## src/rtl/pkt_arb_pkg.sv

```systemverilog
// Shared types and default sizing for the packet write-port arbiter.
package pkt_arb_pkg;

    localparam int unsigned DefDataWidth = 8;
    localparam int unsigned DefNumReq    = 4;
    localparam int unsigned DefPktSize   = 10;

    typedef enum logic [0:0] {
        StIdle,
        StXfer
    } arb_state_e;

endpackage

```

## src/rtl/rr_arbiter.sv

```systemverilog
// Combinational round-robin picker: lowest requesting index at or after ptr_i, wrapping.
module rr_arbiter
    import pkt_arb_pkg::*;
#(
    parameter int unsigned NUM_REQ = DefNumReq,
    parameter int unsigned PTR_W   = (DefNumReq > 1) ? $clog2(DefNumReq) : 1
) (
    input  logic [NUM_REQ-1:0] req_i,
    input  logic [PTR_W-1:0]   ptr_i,
    output logic [NUM_REQ-1:0] gnt_o
);

    // Walk the requesters starting at the pointer; the first hit wins.
    always_comb begin : l_search
        logic        found;
        int unsigned idx;
        gnt_o = '0;
        found = 1'b0;
        idx   = 0;
        for (int unsigned i = 0; i < NUM_REQ; i++) begin
            idx = 32'(ptr_i) + i;
            if (idx >= NUM_REQ) begin
                idx = idx - NUM_REQ;
            end
            if (!found && req_i[idx]) begin
                gnt_o[idx] = 1'b1;
                found      = 1'b1;
            end
        end
    end

endmodule

```

## src/rtl/pkt_wr_arbiter.sv

```systemverilog
// Grants one requester at a time the FIFO write port for a whole fixed-size packet.
module pkt_wr_arbiter
    import pkt_arb_pkg::*;
#(
    parameter int unsigned DATA_WIDTH = DefDataWidth,
    parameter int unsigned NUM_REQ    = DefNumReq,
    parameter int unsigned PKT_SIZE   = DefPktSize
) (
    input  logic                          clk_i,
    input  logic                          rst_ni,
    input  logic [NUM_REQ-1:0]            req_i,
    input  logic [NUM_REQ*DATA_WIDTH-1:0] req_data_i,
    input  logic                          full_i,
    output logic [NUM_REQ-1:0]            gnt_o,
    output logic [NUM_REQ-1:0]            ack_o,
    output logic                          w_inc_o,
    output logic [DATA_WIDTH-1:0]         wr_data_o,
    output logic                          last_o,
    output logic                          abort_o,
    output logic                          busy_o
);

    localparam int unsigned PtrW = (NUM_REQ > 1) ? $clog2(NUM_REQ) : 1;
    localparam int unsigned CntW = $clog2(PKT_SIZE);

    arb_state_e          state_q, state_d;
    logic [NUM_REQ-1:0]  gnt_q, gnt_d;
    logic [PtrW-1:0]     ptr_q, ptr_d;
    logic [CntW-1:0]     cnt_q, cnt_d;
    logic                abort_q, abort_d;

    logic [NUM_REQ-1:0]  rr_gnt;
    logic [PtrW-1:0]     gnt_idx;
    logic [PtrW-1:0]     ptr_next;
    logic                in_xfer;
    logic                req_granted;
    logic                w_inc;
    logic                last;

    rr_arbiter #(
        .NUM_REQ (NUM_REQ),
        .PTR_W   (PtrW)
    ) u_rr_arbiter (
        .req_i (req_i),
        .ptr_i (ptr_q),
        .gnt_o (rr_gnt)
    );

    // Encode the held one-hot grant and derive the pointer for the following packet.
    always_comb begin
        gnt_idx = '0;
        for (int unsigned i = 0; i < NUM_REQ; i++) begin
            if (gnt_q[i]) begin
                gnt_idx = PtrW'(i);
            end
        end
        ptr_next = (gnt_idx == PtrW'(NUM_REQ - 1)) ? '0 : gnt_idx + PtrW'(1);
    end

    assign in_xfer     = (state_q == StXfer);
    assign req_granted = |(req_i & gnt_q);
    assign w_inc       = in_xfer & ~full_i & req_granted;
    assign last        = w_inc & (cnt_q == CntW'(PKT_SIZE - 1));

    // Byte-lane mux; forced to zero outside a transfer.
    always_comb begin
        wr_data_o = '0;
        if (in_xfer) begin
            for (int unsigned i = 0; i < NUM_REQ; i++) begin
                if (gnt_q[i]) begin
                    wr_data_o = req_data_i[i*DATA_WIDTH +: DATA_WIDTH];
                end
            end
        end
    end

    // Next-state: grant on any request in idle, leave transfer on final byte or requester drop.
    always_comb begin
        state_d = state_q;
        gnt_d   = gnt_q;
        ptr_d   = ptr_q;
        cnt_d   = cnt_q;
        abort_d = 1'b0;
        unique case (state_q)
            StIdle: begin
                if (|req_i) begin
                    gnt_d   = rr_gnt;
                    cnt_d   = '0;
                    state_d = StXfer;
                end
            end
            StXfer: begin
                if (!req_granted) begin
                    // Dropped mid-packet: no write this cycle, pointer still moves on.
                    state_d = StIdle;
                    gnt_d   = '0;
                    ptr_d   = ptr_next;
                    abort_d = 1'b1;
                end else if (last) begin
                    state_d = StIdle;
                    gnt_d   = '0;
                    ptr_d   = ptr_next;
                    cnt_d   = '0;
                end else if (w_inc) begin
                    cnt_d = cnt_q + CntW'(1);
                end
            end
            default: begin
                state_d = StIdle;
            end
        endcase
    end

    // State, grant, pointer, byte counter and abort pulse registers.
    always_ff @(posedge clk_i or negedge rst_ni) begin
        if (!rst_ni) begin
            state_q <= StIdle;
            gnt_q   <= '0;
            ptr_q   <= '0;
            cnt_q   <= '0;
            abort_q <= 1'b0;
        end else begin
            state_q <= state_d;
            gnt_q   <= gnt_d;
            ptr_q   <= ptr_d;
            cnt_q   <= cnt_d;
            abort_q <= abort_d;
        end
    end

    assign gnt_o   = gnt_q;
    assign ack_o   = gnt_q & {NUM_REQ{w_inc}};
    assign w_inc_o = w_inc;
    assign last_o  = last;
    assign abort_o = abort_q;
    assign busy_o  = in_xfer;

endmodule

```

## config.mk

```make
export PLATFORM = ihp-sg13g2
export DESIGN_NAME = pkt_wr_arbiter
export DESIGN_NICKNAME = d
export VERILOG_FILES = /design/src/rtl/pkt_arb_pkg.sv /design/src/rtl/rr_arbiter.sv /design/src/rtl/pkt_wr_arbiter.sv
export SDC_FILE = /design/constraint.sdc
export NUM_CORES = 1
export LEC_CHECK = 0
export BUFFER_PORTS_ARGS = -buffer_cell sg13g2_buf_4
export CAP_MARGIN = 10
export CORE_UTILIZATION = 42
export DETAILED_ROUTE_END_ITERATION = 12
export PLACE_DENSITY = 0.79
export SLEW_MARGIN = 10
export SYNTH_ARGS = -nofsm -noshare
export SYNTH_HDL_FRONTEND = slang
export SYNTH_SLANG_ARGS = --single-unit
```

## constraint.sdc

```tcl
create_clock -name clk_i -period 0.9 [get_ports clk_i]
set_input_delay 0.09 -clock clk_i [delete_from_list [all_inputs] [get_ports clk_i]]
set_output_delay 0.09 -clock clk_i [all_outputs]
set_load 0.005 [all_outputs]
```

==> results of run 1 <==
## synth_stat cells (2+ instances only)
master / n
sg13g2_nand3b_1: 2
sg13g2_nor4_1: 2
sg13g2_nor3_1: 13
sg13g2_inv_1: 9
sg13g2_a22oi_1: 2
sg13g2_a21oi_1: 9
sg13g2_nor2b_1: 7
sg13g2_nor2_1: 14
sg13g2_nand2_1: 4
sg13g2_nand2b_1: 3
sg13g2_buf_1: 3
sg13g2_mux2_1: 5
sg13g2_a21o_1: 11
sg13g2_a221oi_1: 8
sg13g2_o21ai_1: 10
sg13g2_dfrbpq_1: 12
sg13g2_buf_8: 2
## cells by family after synthesis
family,Yosys count,share of synthesized area
AOI/OAI and AO/OA,40,0.258
DFF,12,0.337
and+or+nand+nor,54,0.280
muxes,5,0.0520
buffers and inverters,15,0.0728
## per-layer routing
metal   GRT usage  up-vias  wire [microns]
Metal5          0        -               0
Metal2      0.209      605            3030
Metal3      0.115       55            2400
Metal4   0.000508        0             316
Metal1          -      659               -
## critical path, stage by stage (launching register included)
cell and delay (ns):
sg13g2_dfrbpq_2 0.22, sg13g2_buf_2 0.09, sg13g2_buf_8 0.08, sg13g2_a221oi_1 0.18, sg13g2_nor3_2 0.09, sg13g2_a21o_1 0.14, sg13g2_buf_8 0.08
## power by group
part	internal [mW]	switching, mW
registers	0.982	0.116
logic	1.15	0.890
clock network	0.0793	0.117
## flip-flops by register name (all words and copies together) (netlist names)
register,flops
abort_o,1
gnt_o,4
cnt_q,4
busy_o,1
ptr_q,2
## metrics by stage
| stage | hold slack, ns | area, sq um | setup WS (ns) |
|---|---|---|---|
| after CTS | 0.0996 | 2940 | -0.200 |
| after global routing | 0.0936 | 3050 | -0.307 |
| final | 0.107 | 3050 | -0.229 |
| after detailed placement | 0.290 | 2720 | -0.0501 |
| after global placement | 0.283 | 2720 | -0.0226 |
| after floorplan | 0.187 | 1750 | -0.0116 |
## final cells by class
cell class                      count  share of cell area
Timing Repair Buffer               99               0.410
Multi-Input combinational cell     99               0.366
Clock buffer                        4              0.0113
Sequential cell                    12               0.196
Inverter                            9              0.0161
## path summary, 6_finish.rpt
| check | from | end | slack, ns | depth (start not counted) |
|---|---|---|---|---|
| setup / recovery | gnt_o[1] | wr_data_o[1] | -0.23 | 6 |
| hold / removal | rst_ni | cnt_q[0] | 0.11 | 1 |
| setup reg to reg | gnt_o[2] | cnt_q[0] | -0.17 | 6 |
| hold reg to reg | cnt_q[3] | cnt_q[3] | 0.41 | 3 |
| max in group asynchronous | rst_ni | ptr_q[0] | 0.60 | 2 |
| min in group clk_i | req_i[1] | gnt_o[1] | 0.11 | 3 |
## repair_timing
item	4_1_cts	5_1_grt
gates cloned	0	0
hold buffers	0	0
resized for setup	16	22
pin swaps	13	11
setup endpoints to repair	25	25
setup buffers	12	4
==> results.sh, run 1 <==
export IMPL_peakVddDrop_v=0.0109
export IMPL_grt_antenna_before_repair=0
export IMPL_finalWeightedCongestion=0.467
export IMPL_violated_checks="negative setup slack"
export IMPL_result_of_the_run="finished with violations"
export IMPL_die_height_microns=99.4
export IMPL_post_route_drc_count=0
export IMPL_numPortBuffers=58
export IMPL_die_area_sq_um=9890
export IMPL_grt_first_pass_wirelength_mm=8.39
export IMPL_setup_violation_total_in_the_final_timing_report=25
export IMPL_number_of_maximum_capacitance_constraint_violations=0
export IMPL_ys_dominant_reg_cell="sg13g2_dfrbpq_1"
export IMPL_slew_at_the_pin_closest_to_its_max_slew_limit_ns=0.183
export IMPL_coreArea_sq_um=3860
export IMPL_netlist_area_sq_um=1740
export IMPL_root_buffer="sg13g2_buf_2"
export IMPL_synthDistinctLibCells=27
export IMPL_routedWlPerCell_microns=25.7
export IMPL_pins_over_their_fanout_limit=0
export IMPL_clock_fmax_ghz=0.886
export IMPL_antenna_diode_count=0
export IMPL_layout_core_utilization=0.790
export IMPL_cts_num_sinks=12
export IMPL_clkTransAtPathRegs_ns=0.08
export IMPL_drt_pass1_iter_count=4
export IMPL_largest_net_degree_at_the_start_of_global_routing=9
export IMPL_overall_routed_net_length_mm=5.74
export IMPL_grt_pass1_vias=1269
export IMPL_final_cell_mix="sg13g2_buf_4, sg13g2_buf_1, sg13g2_buf_2, sg13g2_nor2_1"
export IMPL_rsz0062_at_grt="true"
export IMPL_netlist_top_cells_area="sg13g2_dfrbpq_1, sg13g2_a21o_1, sg13g2_nor3_1"
export IMPL_worstPathArrival_ns=1.04
export IMPL_layout_min_cycle_time_ns=1.13
export IMPL_ctsLongestPathBuffers=2
export IMPL_globalRouteTotalUtil=0.0783
export IMPL_worst_slack_ns=-0.229
export IMPL_layout_filler_cells=163
export IMPL_cts_h_tree_depth=1
export IMPL_drt_first_iter_violations=133
export IMPL_yosysTopAreaCellShare=0.337
export IMPL_multi_input_area_sq_um=1120
export IMPL_num_nets_final=263
export IMPL_layout_area_seq_sq_um=599
export IMPL_post_place_cells=205
export IMPL_detail_route_antenna_nets=0
export IMPL_highest_net_fanout_along_the_worst_path=4
export IMPL_synthToLayoutAreaGrowth_pct=74.9
export IMPL_cts_made_buffers=3
export IMPL_num_rows=16
export IMPL_path_class="reg -> out"
export IMPL_finalHoldViolCount=0
export IMPL_synth_top_cell_by_area="sg13g2_dfrbpq_1"
export IMPL_taps=0
export IMPL_timing_critical_path_to_type="output pin"
export IMPL_initial_utilization=0.452
export IMPL_report_final_slew_viol_count=0
export IMPL_syn_inst=126
export IMPL_synth_sequential_area_ratio=0.337
export IMPL_cts_tree="built"
export IMPL_holdCritPathClass="in -> async"
export IMPL_place_hpwl_mm=4.41
export IMPL_final_instance_count_excl_fill=223
export IMPL_grt_ovfl_total=0
export IMPL_required_time_at_the_endpoint_of_the_critical_path_ns=0.81
export IMPL_worst_slew_margin_rel=0.927
export IMPL_layout_drive_gt1_share=0.453
export IMPL_vias_per_cell=5.91
export IMPL_totalNegativeSetupSlack_ns=-3.53
export IMPL_routed_via_count=1319
export IMPL_timing_critical_path_from_type="flop"
export IMPL_insertion_delay_ns=0.18
export IMPL_final_common_cell="sg13g2_buf_4"
export IMPL_synthesis_yosys_warnings=1
export IMPL_powerDensity_nw_per_um2=1090
export IMPL_total_leakage_power_nw=80.0
export IMPL_yosys_register_bits=12
export IMPL_postSynthNetCount=165
export IMPL_io_pin_count=59
export IMPL_total_power_mw=3.34
export IMPL_final_min_period_over_clock_period=1.25
export IMPL_timing_clock_skew_ns=0.00727
export IMPL_die_w_microns=99.4
export IMPL_post_synth_cell_area_avg_sq_um=13.8
No activity file was read; power rests on OpenSTA's default activity.
==> run 2, diff against run 1 <==
- BUFFER_PORTS_ARGS: -buffer_cell sg13g2_buf_4 -> -buffer_cell sg13g2_buf_2
- PLACE_DENSITY: 0.79 -> default
- PLACE_DENSITY_LB_ADDON: default -> 0.1
==> results.sh, run 2 (synthesis results as in run 1) <==
export IMPL_die_height_microns=99.4
export IMPL_result_of_the_run="finished with violations"
export IMPL_drt_pass1_iter_count=4
export IMPL_num_nets_final=259
export IMPL_finalWeightedCongestion=0.477
export IMPL_drt_metal2_wl_mm=2.70
export IMPL_final_common_cell="sg13g2_buf_2"
export IMPL_num_rows=16
export IMPL_highest_net_fanout_along_the_worst_path=8
export IMPL_timing_clock_skew_ns=0.00213
export IMPL_numPortBuffers=58
export IMPL_coreArea_sq_um=3860
export IMPL_clock_fmax_ghz=0.907
export IMPL_detail_route_antenna_nets=0
export IMPL_layout_core_utilization=0.681
export IMPL_initial_utilization=0.452
export IMPL_crit_top_cell="sg13g2_buf_2"
export IMPL_timing_critical_path_from_type="flop"
export IMPL_peakVddDrop_v=0.0108
export IMPL_total_leakage_power_nw=91.6
export IMPL_synthToLayoutAreaGrowth_pct=50.9
export IMPL_slew_at_the_pin_closest_to_its_max_slew_limit_ns=0.173
export IMPL_vias_per_cell=5.71
export IMPL_largest_net_degree_at_the_start_of_global_routing=9
export IMPL_die_w_microns=99.4
export IMPL_gr_usage_metal2=0.182
export IMPL_cts_tree="built"
export IMPL_worstPathArrival_ns=1.01
export IMPL_required_time_at_the_endpoint_of_the_critical_path_ns=0.81
export IMPL_root_buffer="sg13g2_buf_2"
export IMPL_total_power_mw=2.95
export IMPL_grt_antenna_before_repair=0
export IMPL_post_route_drc_count=0
export IMPL_pins_over_their_fanout_limit=0
export IMPL_overall_routed_net_length_mm=5.28
export IMPL_crit_family="buffers and inverters"
export IMPL_powerDensity_nw_per_um2=1120
export IMPL_routed_via_count=1250
export IMPL_power_switching_share=0.355
export IMPL_layout_area_seq_sq_um=593
export IMPL_timing_critical_path_buf_inv=4
export IMPL_regToRegSetupSlack_ns=-0.12
export IMPL_violated_checks="negative setup slack"
export IMPL_internal_power_mw=1.90
export IMPL_final_cell_mix="sg13g2_buf_2, sg13g2_buf_1, sg13g2_nor2_1, sg13g2_a21o_1, sg13g2_o21ai_1"
export IMPL_globalRouteTotalUtil=0.0735
export IMPL_ctsLongestPathBuffers=2
export IMPL_holdCritPathClass="in -> async"
export IMPL_die_area_sq_um=9890
export IMPL_sum_of_metal3_wire_segment_lengths_after_detailed_routing_mm=2.46
export IMPL_rsz0062_at_grt="true"
export IMPL_layout_min_cycle_time_ns=1.10
export IMPL_switchingPower_mw=1.04
export IMPL_cts_made_buffers=3
export IMPL_insertion_delay_ns=0.17
export IMPL_report_final_slew_viol_count=0
export IMPL_number_of_maximum_capacitance_constraint_violations=0
export IMPL_timing_reg2reg_worst_path_depth=6
export IMPL_grt_metal4_usage=0
export IMPL_routed_wl_metal4_microns=125
export IMPL_timing_critical_path_to_type="output pin"
export IMPL_power_frac_comb=0.569
export IMPL_multi_input_area_sq_um=1100
export IMPL_gr_max_usage_layer="Metal2"
export IMPL_final_min_period_over_clock_period=1.22
export IMPL_worst_r2r_startpoint="gnt_o[1]"
export IMPL_place_hpwl_mm=4.33
export IMPL_grt_first_pass_wirelength_mm=7.95
export IMPL_grt_pass1_vias=1261
export IMPL_clkPwrFrac=0.065
export IMPL_antenna_diode_count=0
export IMPL_clkTransAtPathRegs_ns=0.07
export IMPL_worst_slack_ns=-0.202
export IMPL_cts_num_sinks=12
export IMPL_pwr_share_seq=0.365
export IMPL_grt_ovfl_total=0
export IMPL_routedWlPerCell_microns=24.1
export IMPL_setup_violation_total_in_the_final_timing_report=24
export IMPL_path_cells="buf_2 -> inv_1 -> nand2_1 -> buf_4 -> nor3_1 -> a21o_1 -> buf_2"
export IMPL_cp_slowest_cell="sg13g2_dfrbpq_1"
export IMPL_layout_drive_gt1_share=0.411
export IMPL_cts_h_tree_depth=1
export IMPL_ff_to_ff_end="gnt_o[3]"
export IMPL_globalRoutemetal3Util=0.119
export IMPL_taps=0
export IMPL_layout_filler_cells=209
export IMPL_path_class="reg -> out"
export IMPL_worst_slew_margin_rel=0.931
export IMPL_io_pin_count=59
export IMPL_cp_slowest_stage_delay_ns=0.20
export IMPL_finalHoldViolCount=0
export IMPL_drt_first_iter_violations=71
-- run 2: cell count changes in the layout (fill, tap and decap cells not counted) --
cell	change
sg13g2_nor4_2	-1
sg13g2_nor4_1	+1
sg13g2_buf_2	+52
sg13g2_a21oi_2	-1
sg13g2_dfrbpq_1	+3
sg13g2_a21oi_1	+1
sg13g2_dfrbpq_2	-3
sg13g2_nor2b_2	-1
sg13g2_nor2b_1	+1
sg13g2_buf_8	-5
sg13g2_buf_1	+1
sg13g2_buf_4	-52
-- run 2: repair_timing --
action                                  in CTS  in global routing
pin swaps                                    9                 16
endpoints found under the setup margin      17                 25
endpoints found under the hold margin        0                  0
gates cloned                                 0                  0
setup buffers                                5                  3
hold buffers                                 0                  0
gates resized for setup                     12                  8
-- run 2: worst max path at each step --
stage	start	endpoint	cells after the start
floorplan	gnt_o[2]	cnt_q[0]	6
CTS	gnt_o[1]	wr_data_o[5]	6
finish	gnt_o[3]	wr_data_o[3]	7
detailed placement	gnt_o[1]	wr_data_o[5]	6
global route	gnt_o[1]	wr_data_o[6]	6
global placement	gnt_o[1]	wr_data_o[5]	6
-- run 2: power groups by stage --
stage	registers [mW]	clock network, mW	logic [mW]
6_report	1.08	0.193	1.68
2_1_floorplan	1.05	0	0.898
4_1_cts	1.07	0.195	1.60
3_5_place_dp	1.08	0	1.50
5_1_grt	1.09	0.218	1.85
3_3_place_gp	1.07	0	1.48
-- run 2: per-stage QoR --
stage	std cells	area [sq um]	TNS [ns]	hold slack, ns	setup WS (ns)
2_1_floorplan	126	1750	-0.0116	0.187	-0.0116
3_3_place_gp	207	2440	-0.180	0.317	-0.0340
3_5_place_dp	207	2440	-0.0803	0.318	-0.0322
4_1_cts	216	2570	-2.91	0.143	-0.210
5_1_grt	219	2630	-4.57	0.138	-0.284
6_report	219	2630	-3.07	0.143	-0.202
-- run 2: metal layers --
layer   vias to the layer above  share of wire
Metal1                      651              -
Metal2                      569           0.51
Metal3                       30           0.47
Metal4                        0          0.024
Metal5                        -              0
-- run 2: area by class of cell --
class	count	area share
inverter	9	0.0186
multi-input combinational	99	0.417
timing repair buffer	95	0.326
sequential	12	0.226
clock buffer	4	0.0131
==> run 3, diff against run 2 <==
- clock period: 0.9 -> 1 ns (I/O delays scaled with it)
==> results.sh, run 3 (synthesis results as in run 1) <==
export IMPL_synthToLayoutAreaGrowth_pct=44.5
export IMPL_largest_net_degree_at_the_start_of_global_routing=9
export IMPL_report_final_slew_viol_count=0
export IMPL_worst_slack_ns=-0.0972
export IMPL_totalNegativeSetupSlack_ns=-0.767
export IMPL_worstHoldEndpoint="gnt_o[1]"
export IMPL_overall_routed_net_length_mm=5.19
export IMPL_coreArea_sq_um=3860
export IMPL_final_min_period_over_clock_period=1.10
export IMPL_peakVddDrop_v=0.0205
export IMPL_cts_tree="built"
export IMPL_layout_drive_gt1_share=0.418
export IMPL_grt_pass1_vias=1188
export IMPL_insertion_delay_ns=0.17
export IMPL_pins_over_their_fanout_limit=0
export IMPL_ff_to_ff_end="ptr_q[0]"
export IMPL_die_height_microns=99.4
export IMPL_timing_reg2reg_worst_path_depth=7
export IMPL_numPortBuffers=58
export IMPL_final_cell_area_sq_um=2520
export IMPL_violated_checks="negative setup slack"
export IMPL_cts_num_sinks=12
export IMPL_die_w_microns=99.4
export IMPL_drt_pass1_iter_count=4
export IMPL_initial_utilization=0.452
export IMPL_grt_ovfl_total=0
export IMPL_grt_first_pass_wirelength_mm=7.62
export IMPL_detail_route_antenna_nets=0
export IMPL_final_common_cell="sg13g2_buf_2"
export IMPL_required_time_at_the_endpoint_of_the_critical_path_ns=0.90
export IMPL_routedWlPerCell_microns=25.0
export IMPL_timing_critical_path_to_type="output pin"
export IMPL_regToRegSetupSlack_ns=-0.05
export IMPL_place_hpwl_mm=4.06
export IMPL_vias_per_cell=5.82
export IMPL_timing_clock_skew_ns=0.00297
export IMPL_clkTransAtPathRegs_ns=0.07
export IMPL_total_leakage_power_nw=96.9
export IMPL_powerDensity_nw_per_um2=1010
export IMPL_path_class="reg -> out"
export IMPL_cts_made_buffers=3
export IMPL_result_of_the_run="finished with violations"
export IMPL_root_buffer="sg13g2_buf_2"
export IMPL_highest_net_fanout_along_the_worst_path=8
export IMPL_layout_filler_cells=216
export IMPL_die_area_sq_um=9890
export IMPL_cts_h_tree_depth=1
export IMPL_place_area_sq_um=2320
export IMPL_rsz0062_at_grt="true"
export IMPL_hold_start="req_i[1]"
export IMPL_grt_antenna_before_repair=0
export IMPL_io_pin_count=59
export IMPL_multi_input_area_sq_um=1090
export IMPL_globalRouteTotalUtil=0.0707
export IMPL_final_cell_mix="sg13g2_buf_2, sg13g2_buf_1, sg13g2_nor2_1, sg13g2_a21o_1, sg13g2_o21ai_1"
export IMPL_worst_slew_margin_rel=0.924
export IMPL_num_nets_final=249
export IMPL_holdCritPathClass="in -> reg"
export IMPL_slew_at_the_pin_closest_to_its_max_slew_limit_ns=0.190
export IMPL_finalHoldViolCount=0
export IMPL_worst_hold_path_num_cells=3
export IMPL_setup_violation_total_in_the_final_timing_report=17
export IMPL_cts_hold_buf=0
export IMPL_layout_area_seq_sq_um=601
export IMPL_timing_critical_path_from_type="flop"
export IMPL_num_rows=16
export IMPL_drt_first_iter_violations=143
export IMPL_number_of_maximum_capacitance_constraint_violations=0
export IMPL_ctsLongestPathBuffers=2
export IMPL_taps=0
export IMPL_finalWeightedCongestion=0.464
export IMPL_worst_r2r_startpoint="gnt_o[0]"
export IMPL_clock_fmax_ghz=0.911
export IMPL_layout_min_cycle_time_ns=1.10
export IMPL_routed_via_count=1211
export IMPL_crit_path_start="gnt_o[0]"
export IMPL_post_route_drc_count=0
export IMPL_worstPathArrival_ns=1.00
export IMPL_antenna_diode_count=0
export IMPL_total_power_mw=2.55
run 3: critical path, stage by stage, from the launching register on:
cell             delay (ns)
sg13g2_dfrbpq_2        0.21
sg13g2_nor2b_2         0.19
sg13g2_buf_1           0.11
sg13g2_a221oi_1        0.06
sg13g2_nor3_1          0.10
sg13g2_a21o_1          0.09
sg13g2_buf_2           0.07
run 3: routing by layer:
metal	GRT usage	wire length (microns)	vias to the layer above
Metal4	0	184	0
Metal5	0	0	-
Metal3	0.111	2290	37
Metal2	0.181	2720	544
Metal1	-	-	630
run 3: power breakdown:
group	internal (mW)	switching, mW
Sequential	0.885	0.108
Combinational	0.695	0.704
Clock	0.0602	0.0969
run 3: worst max path at each step:
stage / endpoint / cells after the start
2_1_floorplan: cnt_q[0] / 6
3_5_place_dp: ptr_q[0] / 4
4_1_cts: wr_data_o[5] / 5
3_3_place_gp: ptr_q[1] / 4
5_1_grt: wr_data_o[0] / 6
6_report: wr_data_o[0] / 6
run 3: metrics by stage:
stage | hold slack [ns] | cells | utilization | worst slack [ns]
after floorplan | 0.197 | 126 | - | 0.0674
after global placement | 0.310 | 192 | 0.600 | 0.0321
after detailed placement | 0.314 | 192 | 0.600 | 0.0161
after CTS | 0.141 | 204 | 0.637 | -0.0802
after global routing | 0.160 | 208 | 0.653 | -0.175
final | 0.143 | 208 | 0.653 | -0.0972
run 3: layout make-up:
class | count | area share
Clock buffer | 3 | 0.0108
Inverter | 9 | 0.0202
Multi-Input combinational cell | 99 | 0.432
Sequential cell | 12 | 0.238
Timing Repair Buffer | 85 | 0.299
run 3: timing repair:
action	4_1_cts	5_1_grt
setup buffers	10	4
setup endpoints to repair	16	24
gates resized for setup	14	6
pin swaps	10	9
